### src/rtl/uart_pkg.sv
// Shared definitions for the UART transmit-side blocks.
//   - Buffer geometry (8-bit entries, 32 deep, 5-bit address).
//   - Default bit period for 115200 baud from a 100 MHz clock.
//   - Controller state encoding and the start-length clamp helper.
package uart_pkg;

    localparam int UART_DATA_W          = 8;
    localparam int BUF_DEPTH            = 32;
    localparam int BUF_AW               = 5;
    localparam int DEFAULT_CLKS_PER_BIT = 868;

    typedef enum logic [2:0] {
        IDLE,
        FETCH,
        LOAD,
        SEND,
        DONE
    } tx_state_e;

    // Requests longer than the buffer are trimmed to a full buffer.
    function automatic logic [5:0] clamp_len(input logic [5:0] l);
        return (l > 6'd32) ? 6'd32 : l;
    endfunction

endpackage

### src/rtl/uart_tx_serializer.sv
// 8N1 UART frame serializer.
// Ports:
//   clk, rst          clock and synchronous active-high reset
//   tx_start          one-cycle request to send tx_data (taken only when idle)
//   tx_data[7:0]      byte to send, latched with tx_start
//   tx                serial line, idles high
//   frame_done        pulses on the last cycle of the stop bit
module uart_tx_serializer
    import uart_pkg::*;
#(
    parameter int CLKS_PER_BIT = DEFAULT_CLKS_PER_BIT
) (
    input  logic                   clk,
    input  logic                   rst,
    input  logic                   tx_start,
    input  logic [UART_DATA_W-1:0] tx_data,
    output logic                   tx,
    output logic                   frame_done
);

    localparam int BW = $clog2(CLKS_PER_BIT);

    logic                   active_q, active_d;
    logic [3:0]             bit_cnt_q, bit_cnt_d;   // 0 = start, 1..8 = data, 9 = stop
    logic [BW-1:0]          baud_q, baud_d;
    logic [UART_DATA_W-1:0] shift_q, shift_d;
    logic                   tx_q, tx_d;
    logic                   bit_end;

    assign bit_end    = (baud_q == BW'(CLKS_PER_BIT - 1));
    assign frame_done = active_q && (bit_cnt_q == 4'd9) && bit_end;
    assign tx         = tx_q;

    always_comb begin
        active_d  = active_q;
        bit_cnt_d = bit_cnt_q;
        baud_d    = baud_q;
        shift_d   = shift_q;
        tx_d      = tx_q;
        if (!active_q) begin
            if (tx_start) begin
                active_d  = 1'b1;
                bit_cnt_d = 4'd0;
                baud_d    = '0;
                shift_d   = tx_data;
                tx_d      = 1'b0;
            end
        end else if (bit_end) begin
            baud_d = '0;
            if (bit_cnt_q == 4'd9) begin
                active_d = 1'b0;
                tx_d     = 1'b1;
            end else begin
                bit_cnt_d = bit_cnt_q + 4'd1;
                if (bit_cnt_q == 4'd8) begin
                    tx_d = 1'b1;
                end else begin
                    // tx is registered, so the next bit is taken from the
                    // shifter one cycle ahead of the bit boundary.
                    tx_d    = shift_q[0];
                    shift_d = shift_q >> 1;
                end
            end
        end else begin
            baud_d = baud_q + BW'(1);
        end
    end

    always_ff @(posedge clk) begin
        if (rst) begin
            active_q  <= 1'b0;
            bit_cnt_q <= 4'd0;
            baud_q    <= '0;
            tx_q      <= 1'b1;
        end else begin
            active_q  <= active_d;
            bit_cnt_q <= bit_cnt_d;
            baud_q    <= baud_d;
            tx_q      <= tx_d;
        end
    end

    always_ff @(posedge clk) begin
        shift_q <= shift_d;
    end

endmodule

### src/rtl/uart_tx_streamer.sv
// Buffered UART transmit streamer.
// A host fills a 32 x 8 buffer by address; a start command sends the first
// len bytes (clamped to 32) as back-to-back 8N1 frames.
// Ports:
//   clk, rst                     clock and synchronous active-high reset
//   wr_en, wr_addr, wr_data      buffer write port, usable in any state
//   start, len                   stream request, sampled only in IDLE
//   tx                           UART serial line
//   busy                         stream in progress
//   done                         one-cycle pulse when the stream completes
//   rd_addr                      address of the byte being fetched/sent
module uart_tx_streamer
    import uart_pkg::*;
#(
    parameter int CLKS_PER_BIT = DEFAULT_CLKS_PER_BIT,
    parameter int DEPTH        = BUF_DEPTH
) (
    input  logic                   clk,
    input  logic                   rst,
    input  logic                   wr_en,
    input  logic [BUF_AW-1:0]      wr_addr,
    input  logic [UART_DATA_W-1:0] wr_data,
    input  logic                   start,
    input  logic [5:0]             len,
    output logic                   tx,
    output logic                   busy,
    output logic                   done,
    output logic [BUF_AW-1:0]      rd_addr
);

    logic [UART_DATA_W-1:0] mem_q [DEPTH];
    logic [UART_DATA_W-1:0] rdata_q;

    tx_state_e         state_q;
    logic [5:0]        count_q;
    logic [BUF_AW-1:0] rd_addr_q;
    logic              busy_q;
    logic              done_q;
    logic              tx_start_q;
    logic              frame_done;

    assign busy    = busy_q;
    assign done    = done_q;
    assign rd_addr = rd_addr_q;

    // Buffer: never reset. The read is registered and only performed in
    // FETCH, so a same-cycle write to that address yields the old byte and
    // later rewrites cannot disturb the byte already handed to the serializer.
    always_ff @(posedge clk) begin
        if (wr_en) begin
            mem_q[wr_addr] <= wr_data;
        end
        if (state_q == FETCH) begin
            rdata_q <= mem_q[rd_addr_q];
        end
    end

    // Controller: tx_start_q is raised on leaving FETCH so that it is high
    // during LOAD, exactly when rdata_q holds the fetched byte.
    always_ff @(posedge clk) begin
        if (rst) begin
            state_q    <= IDLE;
            count_q    <= 6'd0;
            rd_addr_q  <= '0;
            busy_q     <= 1'b0;
            done_q     <= 1'b0;
            tx_start_q <= 1'b0;
        end else begin
            done_q     <= 1'b0;
            tx_start_q <= 1'b0;
            case (state_q)
                IDLE: begin
                    if (start && (len != 6'd0)) begin
                        count_q   <= clamp_len(len);
                        rd_addr_q <= '0;
                        busy_q    <= 1'b1;
                        state_q   <= FETCH;
                    end
                end
                FETCH: begin
                    tx_start_q <= 1'b1;
                    state_q    <= LOAD;
                end
                LOAD: begin
                    state_q <= SEND;
                end
                SEND: begin
                    if (frame_done) begin
                        count_q   <= count_q - 6'd1;
                        rd_addr_q <= rd_addr_q + 5'd1;
                        if (count_q == 6'd1) begin
                            busy_q  <= 1'b0;
                            done_q  <= 1'b1;
                            state_q <= DONE;
                        end else begin
                            state_q <= FETCH;
                        end
                    end
                end
                DONE: begin
                    state_q <= IDLE;
                end
                default: begin
                    state_q <= IDLE;
                end
            endcase
        end
    end

    uart_tx_serializer #(
        .CLKS_PER_BIT(CLKS_PER_BIT)
    ) u_ser (
        .clk       (clk),
        .rst       (rst),
        .tx_start  (tx_start_q),
        .tx_data   (rdata_q),
        .tx        (tx),
        .frame_done(frame_done)
    );

endmodule

### config.mk
export PLATFORM = asap7
export DESIGN_NAME = uart_tx_streamer
export DESIGN_NICKNAME = d
export VERILOG_FILES = /design/src/rtl/uart_pkg.sv /design/src/rtl/uart_tx_serializer.sv /design/src/rtl/uart_tx_streamer.sv
export SDC_FILE = /design/constraint.sdc
export NUM_CORES = 1
export LEC_CHECK = 0
export BUFFER_PORTS_ARGS = -buffer_cell BUFx4_ASAP7_75t_R
export CORE_MARGIN = 2.5
export CORE_UTILIZATION = 55
export CORNER = WC
export CTS_BUF_LIST = BUFx4_ASAP7_75t_R BUFx8_ASAP7_75t_R
export DETAILED_ROUTE_END_ITERATION = 8
export PLACE_DENSITY = 0.76
export SLEW_MARGIN = 20
export SYNTH_ARGS = -nofsm -noshare
export SYNTH_HDL_FRONTEND = slang
export SYNTH_SLANG_ARGS = --single-unit
### constraint.sdc
# times in ps, capacitances in fF
create_clock -name clk -period 480 [get_ports clk]
set_input_delay 72 -clock clk [delete_from_list [all_inputs] [get_ports clk]]
set_output_delay 72 -clock clk [all_outputs]
set_load 0.5 [all_outputs]
==> results.yml, run 1 <==
final_layout:
  antenna_cells_inserted: 0
  layout.core_utilization_pct: 60.5
  final_cell_mix: "DFFHQNx1_ASAP7_75t_R (303), AO21x1_ASAP7_75t_R (220), NAND2x1_ASAP7_75t_R (205)"
  area_growth_syn_to_layout_pct: 7.17
  finish.cell_count_without_fillers: 1840
  final_net_count: 1700
  layout.cells.most_common: "DFFHQNx1_ASAP7_75t_R"
  post_route_cells_drive_above_1_share_pct: 32.5
route:
  wire_per_inst_um: 2.42
  num_vias: 14500
  firstDrtPassIters: 6
  detail_route.wirelength_um: 4450
  first_iter_violations: 416
  drt_antenna_net_count: 0
  drt_drc_violations_left: 0
  via_count_normalized_by_instance_count: 7.87
timing:
  rsz0062_at_grt: "yes"
  finalClockSkew_ps: 9.26
  drv_slew: 0
  timing.final.crit_period_ps: 484
  worst_slew_margin_rel_pct: 28.4
  max_slew.worst_pin.slew_ps: 229
  worst_slack_ps: -3.57
  setup-violations-final: 2
  maxClockFrequency_mhz: 2070
  finalHoldViolations: 0
  post-route-period-util_pct: 101
floorplan:
  num_io_pins: 31
  die_height_um: 24.6
  core_um2: 374
  die_area_um2: 604
  initial_cell_density_of_the_core_pct: 56.4
  std_cell_rows: 71
  floorplan.die.width_um: 24.6
worst_hold_path:
  type_of_the_most_critical_hold_path: "in2reg"
synthesis:
  netlist.top_cell.by_area: "DFFHQNx1_ASAP7_75t_R"
  netlist_top_cells_area: "DFFHQNx1_ASAP7_75t_R (42%), AO21x1_ASAP7_75t_R (9.1%), NAND2x1_ASAP7_75t_R (8.5%), OA21x2_ASAP7_75t_R (6.7%), NOR2x1_ASAP7_75t_R (5.7%)"
  yosysSeqAreaShare_pct: 42.2
  synth.cell_area_um2: 211
  ys.warnings.count: 1
  syn_area_per_cell_um2: 0.128
  ys_types: 31
  syn_nets: 1675
  post-synth-top-area-fraction_pct: 42.2
  postSynthCellCount: 1652
  ys_seq_elements: 305
run_status:
  status: "complete, but fails checks"
  failed_checks: "negative setup slack"
place:
  placed_cells: 1757
  detailedPlacementHpwl_um: 2900
  pre_cts_ws_ps: -4.32
  place.port_buffers: 30
  place.gp.congestion: 0.593
global_route:
  grt_max_degree: 39
  grt_pass1_vias: 12900
  grt_overflow_total: 0
  overall_track_demand_over_capacity_in_global_routing_pct: 8.56
  grt_first_pass_wirelength_um: 6860
clock_tree:
  worst_skew_pair_latency_ps: 144
  clkTransAtPathRegs_ps: 22
  cts.path.max_buffers: 3
  cts.root.buffer_cell: "BUFx4_ASAP7_75t_R"
  cts_num_sinks: 305
  tritoncts_clock_tree: "built"
  cts-htree-levels: 2
  cts_buffers: 38
critical_path:
  worst-endpoint-arrival_ps: 604
  critical_path.endpoint_type: "register"
  ff2ff_setup_slack_ps: -4
  startpoint_type: "register"
  critPathKind: "reg2reg"
  critical_path_required_ps: 600
  critical_path_peak_fanout: 30
pwr:
  power_density_nw_per_um2: 7630
  leakage_nw: 2810
  vdd_drop_max_mv: 2.20
job:
  maxCapViolations: 0
[sequential cells by signal, indices dropped and copies added, names as in the netlist]
name,count
u_ser.active_q,1
tx_start_q,1
done,1
u_ser.shift_q,8
busy,1
u_ser.bit_cnt_q,4
rdata_q,8
state_q,3
u_ser.tx,1
count_q,6
u_ser.baud_q,10
mem_q,256
rd_addr,5
[logic make-up after synthesis]
| family | count (synthesis) | share of synthesized area [%] |
|---|---|---|
| AO/OA/AOI/OAI | 518 | 25.7 |
| XOR/XNOR | 6 | 0.456 |
| buffers and inverters | 226 | 6.58 |
| flip-flops | 305 | 42.2 |
| AND/OR/NAND/NOR | 597 | 25.1 |
[area by class of cell]
| cell class | instances | area (um2) |
|---|---|---|
| sequential | 305 | 89.0 |
| inverter | 99 | 4.48 |
| timing repair buffer | 112 | 11.0 |
| fill | 1892 | 148 |
| clock buffer | 59 | 9.16 |
| tap | 142 | 4.14 |
| multi-input combinational | 1121 | 108 |
| clock inverter | 2 | 0.146 |
[critical path: stages, from the launching register on]
cell and delay, ps:
DFFHQNx3_ASAP7_75t_R 129, BUFx6f_ASAP7_75t_R 54, BUFx6f_ASAP7_75t_R 53, AND2x2_ASAP7_75t_R 34
AO21x1_ASAP7_75t_R 33, AO21x1_ASAP7_75t_R 36, OAI22x1_ASAP7_75t_R 30, OA211x2_ASAP7_75t_R 46
OR3x1_ASAP7_75t_R 26
[report_power, final]
| part | internal, mW | total, mW | switching, mW |
|---|---|---|---|
| registers | 0.798 | 0.886 | 0.0870 |
| logic | 0.215 | 0.352 | 0.135 |
| clock network | 0.283 | 0.486 | 0.203 |
| total | 1.30 | 1.72 | 0.426 |
[cells in the mapped netlist]
master	instances
OR5x1_ASAP7_75t_R	4
AOI211x1_ASAP7_75t_R	25
BUFx3_ASAP7_75t_R	10
INVx1_ASAP7_75t_R	96
XOR2x2_ASAP7_75t_R	1
OAI21x1_ASAP7_75t_R	11
NOR2x1_ASAP7_75t_R	137
DFFHQNx1_ASAP7_75t_R	305
OA211x2_ASAP7_75t_R	92
AO21x1_ASAP7_75t_R	220
BUFx2_ASAP7_75t_R	115
NAND2x1_ASAP7_75t_R	205
OR2x2_ASAP7_75t_R	34
AND2x2_ASAP7_75t_R	99
AO32x1_ASAP7_75t_R	7
NOR2x2_ASAP7_75t_R	1
AND5x1_ASAP7_75t_R	5
AO211x2_ASAP7_75t_R	1
AOI221x1_ASAP7_75t_R	1
AND4x1_ASAP7_75t_R	2
OAI22x1_ASAP7_75t_R	8
OR3x1_ASAP7_75t_R	29
OA21x2_ASAP7_75t_R	138
OR4x1_ASAP7_75t_R	26
OA31x2_ASAP7_75t_R	1
INVx2_ASAP7_75t_R	3
AOI21x1_ASAP7_75t_R	11
AO221x1_ASAP7_75t_R	3
BUFx4f_ASAP7_75t_R	2
AND3x1_ASAP7_75t_R	55
XNOR2x2_ASAP7_75t_R	5
[layer usage]
| layer | GRT usage, % | wire (um) | vias up |
|---|---|---|---|
| M7 | 0 | 0 | - |
| M6 | 0 | 0 | 0 |
| M5 | 1.86 | 120 | 0 |
| M4 | 2.64 | 497 | 101 |
| M3 | 16.5 | 2080 | 832 |
| M2 | 20.7 | 1750 | 7911 |
| M1 | - | - | 5633 |
[final timing paths]
kind | cells after the start | to | startpoint
setup / recovery | 8 | rdata_q[7]$_DFFE_PP_ | rd_addr[0]$_SDFFE_PP0P_
hold / removal | 4 | count_q[4]$_SDFFE_PP0P_ | len[4]
setup reg to reg | 8 | rdata_q[7]$_DFFE_PP_ | rd_addr[0]$_SDFFE_PP0P_
hold reg to reg | 1 | mem_q[6][0]$_DFFE_PP_ | mem_q[6][0]$_DFFE_PP_
[timing repair]
action,CTS,global route
setup buffers,4,9
pin swaps,0,2
cloned,1,1
hold buffers,4,3
gates resized for setup,14,11
endpoints found under the hold margin,10,3
setup endpoints to repair,9,11
[stage by stage]
step / TNS (ps) / instance area (um2) / hold slack [ps] / power (mW)
2_1_floorplan: 0 / 211 / 74.3 / 1.20
3_3_place_gp: 0 / 214 / 76.5 / 1.25
3_5_place_dp: -4.32 / 214 / 77.1 / 1.25
4_1_cts: 0 / 224 / 1.38 / 1.73
5_1_grt: -46.7 / 226 / 5.57 / 1.77
6_report: -4.82 / 226 / 14.9 / 1.72
No activity file was read; power rests on OpenSTA's default activity.
==> inputs of run 2 (changes only) <==
--- a/config.mk
+++ b/config.mk
@@ -12,6 +12,7 @@
 export CTS_BUF_LIST = BUFx4_ASAP7_75t_R BUFx8_ASAP7_75t_R
 export DETAILED_ROUTE_END_ITERATION = 8
 export PLACE_DENSITY = 0.76
+export SETUP_SLACK_MARGIN = 20.0
 export SLEW_MARGIN = 20
 export SYNTH_ARGS = -nofsm -noshare
 export SYNTH_HDL_FRONTEND = slang
==> run 2 against run 1 <==
The flow now finishes without violations; critical endpoint is now rdata_q[1]$_DFFE_PP_; total power grew 1.6%; register-to-register slack gained 17 ps; clock skew grew 1.4 ps; worst hold slack lost 4.7 ps; clock power grew 5.3%; largest cell class unchanged; non-clock buffer count grew 9; first-iteration DRC count shrank 13%; combinational power is essentially flat; count of clock-buffer cells in the layout grew 7; core utilization grew 1.1 points.
==> results.yml, run 2 (synthesis gave the netlist of run 1 again) <==
run_status:
  status: "completed"
route:
  routed-wl-m3_um: 2160
  first_iter_violations: 360
  drt_drc_violations_left: 0
  wl_m2_um: 1830
  firstDrtPassIters: 4
  routed.top_layer: "M5"
  detail_route.wirelength_um: 4650
  via_count_normalized_by_instance_count: 7.93
  dr_wl_m4_um: 536
  wire_per_inst_um: 2.50
  drt_antenna_net_count: 0
  num_vias: 14700
clock_tree:
  cts.root.buffer_cell: "BUFx4_ASAP7_75t_R"
  cts_num_sinks: 305
  cts-htree-levels: 2
  clkTransAtPathRegs_ps: 23
  tritoncts_clock_tree: "built"
  cts_buffers: 39
  cts.path.max_buffers: 3
  worst_skew_pair_latency_ps: 145
pwr:
  power_density_nw_per_um2: 7610
  vdd_drop_max_mv: 2.32
  leakage_nw: 2960
critical_path:
  timing.rr.start: "rd_addr[0]$_SDFFE_PP0P_"
  critical_path_peak_fanout: 11
  startpoint_type: "register"
  r2r-end: "rdata_q[1]$_DFFE_PP_"
  critical_path_required_ps: 613
  critical_path.endpoint_type: "register"
  worst-endpoint-arrival_ps: 599
  ff2ff_setup_slack_ps: 13
  critPathKind: "reg2reg"
  worst-r2r-cell-count: 8
timing:
  maxClockFrequency_mhz: 2140
  worst_slew_margin_rel_pct: 40.5
  setup-violations-final: 0
  whs_ps: 10.2
  rsz0062_at_grt: "yes"
  drv_slew: 0
  final_layout_setup_total_negative_slack_ps: 0
  timing.final.crit_period_ps: 467
  finalHoldViolations: 0
  finalClockSkew_ps: 10.7
  max_slew.worst_pin.slew_ps: 190
  post-route-period-util_pct: 97.2
final_layout:
  area_growth_syn_to_layout_pct: 9.17
  post_route_cells_drive_above_1_share_pct: 33.3
  flip_flop_count_of_the_largest_register_all_copies_and_words_added: 256
  layout.core_utilization_pct: 61.6
  final_net_count: 1710
  regMostFlops: "mem_q"
  final_cell_mix: "DFFHQNx1_ASAP7_75t_R (303), AO21x1_ASAP7_75t_R (220), NAND2x1_ASAP7_75t_R (205)"
  antenna_cells_inserted: 0
  top_regs: "mem_q (256), u_ser.baud_q (10)"
  finish.cell_count_without_fillers: 1858
  fillerInstances: 1893
  layout.cells.most_common: "DFFHQNx1_ASAP7_75t_R"
floorplan:
  num_io_pins: 31
  die_height_um: 24.6
  initial_cell_density_of_the_core_pct: 56.4
  die_area_um2: 604
  core_um2: 374
  floorplan.die.width_um: 24.6
  std_cell_rows: 71
worst_hold_path:
  whs_endpoint: "state_q[0]$_SDFFE_PP0P_"
  timing.hold.worst_path_depth: 4
  type_of_the_most_critical_hold_path: "in2reg"
  hold_start: "start"
global_route:
  grt_pass1_vias: 12800
  overall_track_demand_over_capacity_in_global_routing_pct: 8.75
  grt_overflow_total: 0
  grt_first_pass_wirelength_um: 6970
  grt_max_degree: 33
place:
  placed_cells: 1752
  place.port_buffers: 30
  place.gp.congestion: 0.568
  detailedPlacementHpwl_um: 2880
job:
  maxCapViolations: 0
[run 2: changes by cell type in the layout (fill, tap and decap cells not counted), sizes merged]
| cell | delta |
|---|---|
| BUF | +16 |
| INV | +2 |
[run 2: worst max path at each step]
stage                                       startpoint  depth (start not counted)                 endpoint  slack [ps]
after floorplan           u_ser.baud_q[0]$_SDFFE_PP0P_                          8  rd_addr[4]$_SDFFE_PP0P_          21
after global placement         rd_addr[0]$_SDFFE_PP0P_                          7     rdata_q[2]$_DFFE_PP_          12
after detailed placement       rd_addr[0]$_SDFFE_PP0P_                          7     rdata_q[3]$_DFFE_PP_           9
after CTS                      rd_addr[1]$_SDFFE_PP0P_                          3               rd_addr[1]          16
after global routing           rd_addr[0]$_SDFFE_PP0P_                          8     rdata_q[0]$_DFFE_PP_           5
final                          rd_addr[0]$_SDFFE_PP0P_                          8     rdata_q[1]$_DFFE_PP_          13
[run 2: critical path: stages (launching register included)]
cell and delay, ps:
DFFHQNx3_ASAP7_75t_R 130, INVx5_ASAP7_75t_R 28, BUFx12f_ASAP7_75t_R 31, BUFx6f_ASAP7_75t_R 31
AO21x1_ASAP7_75t_R 35, AOI211x1_ASAP7_75t_R 26, OR4x1_ASAP7_75t_R 65, OA211x2_ASAP7_75t_R 59
OR3x1_ASAP7_75t_R 45
[run 2: layer usage]
layer	vias up	track usage [%]
M1	5661	-
M2	8073	21.9
M3	911	16.5
M4	88	2.35
M5	0	1.85
M6	0	0
M7	-	0
[run 2: cell type report]
cell class	count	area, um2	area share, %
inverters	99	4.49	1.95
repair buffers	121	14.1	6.11
multi-input cells	1121	108	47.1
clock buffers	66	9.87	4.29
flip-flops and latches	305	89.0	38.7
clock inverters	4	0.233	0.101
well taps	142	4.14	1.80
[run 2: power by group]
| group | internal, mW | switching (mW) | total [mW] | leakage, nW |
|---|---|---|---|---|
| logic | 0.215 | 0.135 | 0.352 | 1820 |
| clock network | 0.303 | 0.209 | 0.512 | 183 |
| registers | 0.798 | 0.0877 | 0.887 | 963 |
[run 2: metrics by stage]
| stage | power [mW] | area [um2] | setup WS (ps) |
|---|---|---|---|
| after floorplan | 1.20 | 211 | 20.6 |
| after global placement | 1.25 | 213 | 12.2 |
| after detailed placement | 1.25 | 213 | 9.13 |
| after CTS | 1.75 | 228 | 16.3 |
| after global routing | 1.80 | 230 | 4.83 |
| final | 1.75 | 230 | 13.4 |
[run 2: what timing repair did]
| action | CTS | global route |
|---|---|---|
| cloned | 4 | 6 |
| setup endpoints to repair | 12 | 21 |
| pin swaps | 5 | 7 |
| setup buffers | 12 | 8 |
| hold buffers | 4 | 2 |
| gates resized for setup | 50 | 17 |
| hold endpoints to repair | 10 | 2 |
==> inputs of run 3 (changes only) <==
==> constraint.sdc (replaced) <==
# times in ps, capacitances in fF
create_clock -name clk -period 480 [get_ports clk]
set_input_delay 48 -clock clk [delete_from_list [all_inputs] [get_ports clk]]
set_output_delay 48 -clock clk [all_outputs]
set_load 0.5 [all_outputs]
==> run 3 against run 2 <==
Via count shrank 0.92%; largest cell class unchanged; clock skew grew 0.53 ps; final area shrank 0.70%; core utilization shrank 0.43 points; first-iteration DRC count shrank 13%; routed wire length shrank 2.6%.
==> results.yml, run 3 (synthesis gave the netlist of run 1 again) <==
run_status:
  status: "completed"
timing:
  rsz0062_at_grt: "yes"
  worst_slack_ps: 9.71
  finalClockSkew_ps: 11.2
  setup-violations-final: 0
  finalHoldViolations: 0
  max_slew.worst_pin.slew_ps: 237
  timing.final.crit_period_ps: 470
  post-route-period-util_pct: 98.0
  maxClockFrequency_mhz: 2130
  final_layout_setup_total_negative_slack_ps: 0
  worst_slew_margin_rel_pct: 25.8
  drv_slew: 0
clock_tree:
  cts.root.buffer_cell: "BUFx4_ASAP7_75t_R"
  worst_skew_pair_latency_ps: 142
  cts_num_sinks: 305
  clkTransAtPathRegs_ps: 23
  cts.path.max_buffers: 3
  cts-htree-levels: 2
  tritoncts_clock_tree: "built"
  cts_buffers: 39
final_layout:
  flip_flop_count_of_the_largest_register_all_copies_and_words_added: 256
  regMostFlops: "mem_q"
  top_regs: "mem_q (256), u_ser.baud_q (10)"
  regArea_um2: 89.0
  post_route_cells_drive_above_1_share_pct: 33.1
  final_cell_mix: "DFFHQNx1_ASAP7_75t_R (303), AO21x1_ASAP7_75t_R (220), NAND2x1_ASAP7_75t_R (204)"
  multi_input_comb_area_um2: 109
  final_cell_area_um2: 229
  area_growth_syn_to_layout_pct: 8.40
  fillerInstances: 1890
  antenna_cells_inserted: 0
  layout.cells.most_common: "DFFHQNx1_ASAP7_75t_R"
  final_net_count: 1709
route:
  drt_drc_violations_left: 0
  wire_per_inst_um: 2.44
  routed-wl-m3_um: 2070
  drt_antenna_net_count: 0
  wl_m2_um: 1830
  first_iter_violations: 312
  firstDrtPassIters: 4
  dr_wl_m4_um: 500
  num_vias: 14600
  via_count_normalized_by_instance_count: 7.89
  detail_route.wirelength_um: 4520
pwr:
  power_density_nw_per_um2: 7600
  leakage_nw: 2880
  vdd_drop_max_mv: 2.06
  totalPowerFinal_mw: 1.74
worst_hold_path:
  hold_start: "rst"
  type_of_the_most_critical_hold_path: "in2reg"
global_route:
  global_route.usage.m2_pct: 21.5
  grt_pass1_vias: 12600
  grt_first_pass_wirelength_um: 6790
  grt_max_degree: 50
  highest_utilization_routing_layer_at_the_global_route_stage: "M2"
  global_route.usage.m4_pct: 2.02
  m3_usage_pct: 16.1
  grt_overflow_total: 0
  overall_track_demand_over_capacity_in_global_routing_pct: 8.47
critical_path:
  critical_path_peak_fanout: 6
  startpoint: "rd_addr[0]$_SDFFE_PP0P_"
  startpoint_type: "register"
  critPathKind: "reg2reg"
  timing.rr.start: "rd_addr[0]$_SDFFE_PP0P_"
  worst-endpoint-arrival_ps: 603
  critical_path_required_ps: 613
  critical_path.endpoint_type: "register"
floorplan:
  die_area_um2: 604
  floorplan.die.width_um: 24.6
  die_height_um: 24.6
  core_um2: 374
  initial_cell_density_of_the_core_pct: 56.4
  num_io_pins: 31
  std_cell_rows: 71
job:
  maxCapViolations: 0
place:
  detailedPlacementHpwl_um: 2890
  place.port_buffers: 30
  placement.cell_area_um2: 213
  pre_cts_ws_ps: 12.3
  place.gp.congestion: 0.576
-- run 3: repair_timing --
action,CTS,global route
setup buffers,4,11
hold buffers,17,1
cloned,0,6
gates resized for setup,14,36
endpoints found under the hold margin,77,1
pin swaps,0,15
endpoints found under the setup margin,13,18
-- run 3: final cells by class --
type	count	area share, %
clock buffers	61	4.13
clock inverters	3	0.0766
inverters	99	1.97
multi-input cells	1121	47.5
flip-flops and latches	305	38.9
well taps	142	1.81
repair buffers	120	5.59
-- run 3: report_power, final --
part	switching, mW	total [mW]	internal (mW)
combinational	0.135	0.354	0.217
sequential	0.0861	0.885	0.798
clock	0.205	0.497	0.291
-- run 3: worst paths after layout --
path	slack [ps]	end	cells after the start
worst max register to register	10	rdata_q[4]$_DFFE_PP_	8
worst min-delay path	9	count_q[4]$_SDFFE_PP0P_	5
worst min register to register	78	mem_q[6][3]$_DFFE_PP_	1
worst max-delay path	10	rdata_q[4]$_DFFE_PP_	8
-- run 3: critical path, cell delays in order, from the launching register on --
cell	delay (ps)
DFFHQNx3_ASAP7_75t_R	135
INVx5_ASAP7_75t_R	37
BUFx12f_ASAP7_75t_R	36
BUFx6f_ASAP7_75t_R	27
OA211x2_ASAP7_75t_R	38
AOI211x1_ASAP7_75t_R	16
OR4x1_ASAP7_75t_R	68
OA211x2_ASAP7_75t_R	57
OR3x1_ASAP7_75t_R	44
-- run 3: through the flow --
step / util [%] / cells / hold slack (ps)
after floorplan: - / 1652 / 74.3
after global placement: 57.0 / 1748 / 76.7
after detailed placement: 57.0 / 1748 / 77.5
after CTS: 60.2 / 1833 / 0.646
after global routing: 61.1 / 1851 / 0.766
final: 61.1 / 1851 / 9.37
-- run 3: metal layers --
layer | vias up | part of all wire [%]
M7 | - | 0
M5 | 3 | 2.5
M1 | 5654 | -
M3 | 864 | 46
M6 | 0 | 0.20
M4 | 89 | 11
M2 | 7988 | 41
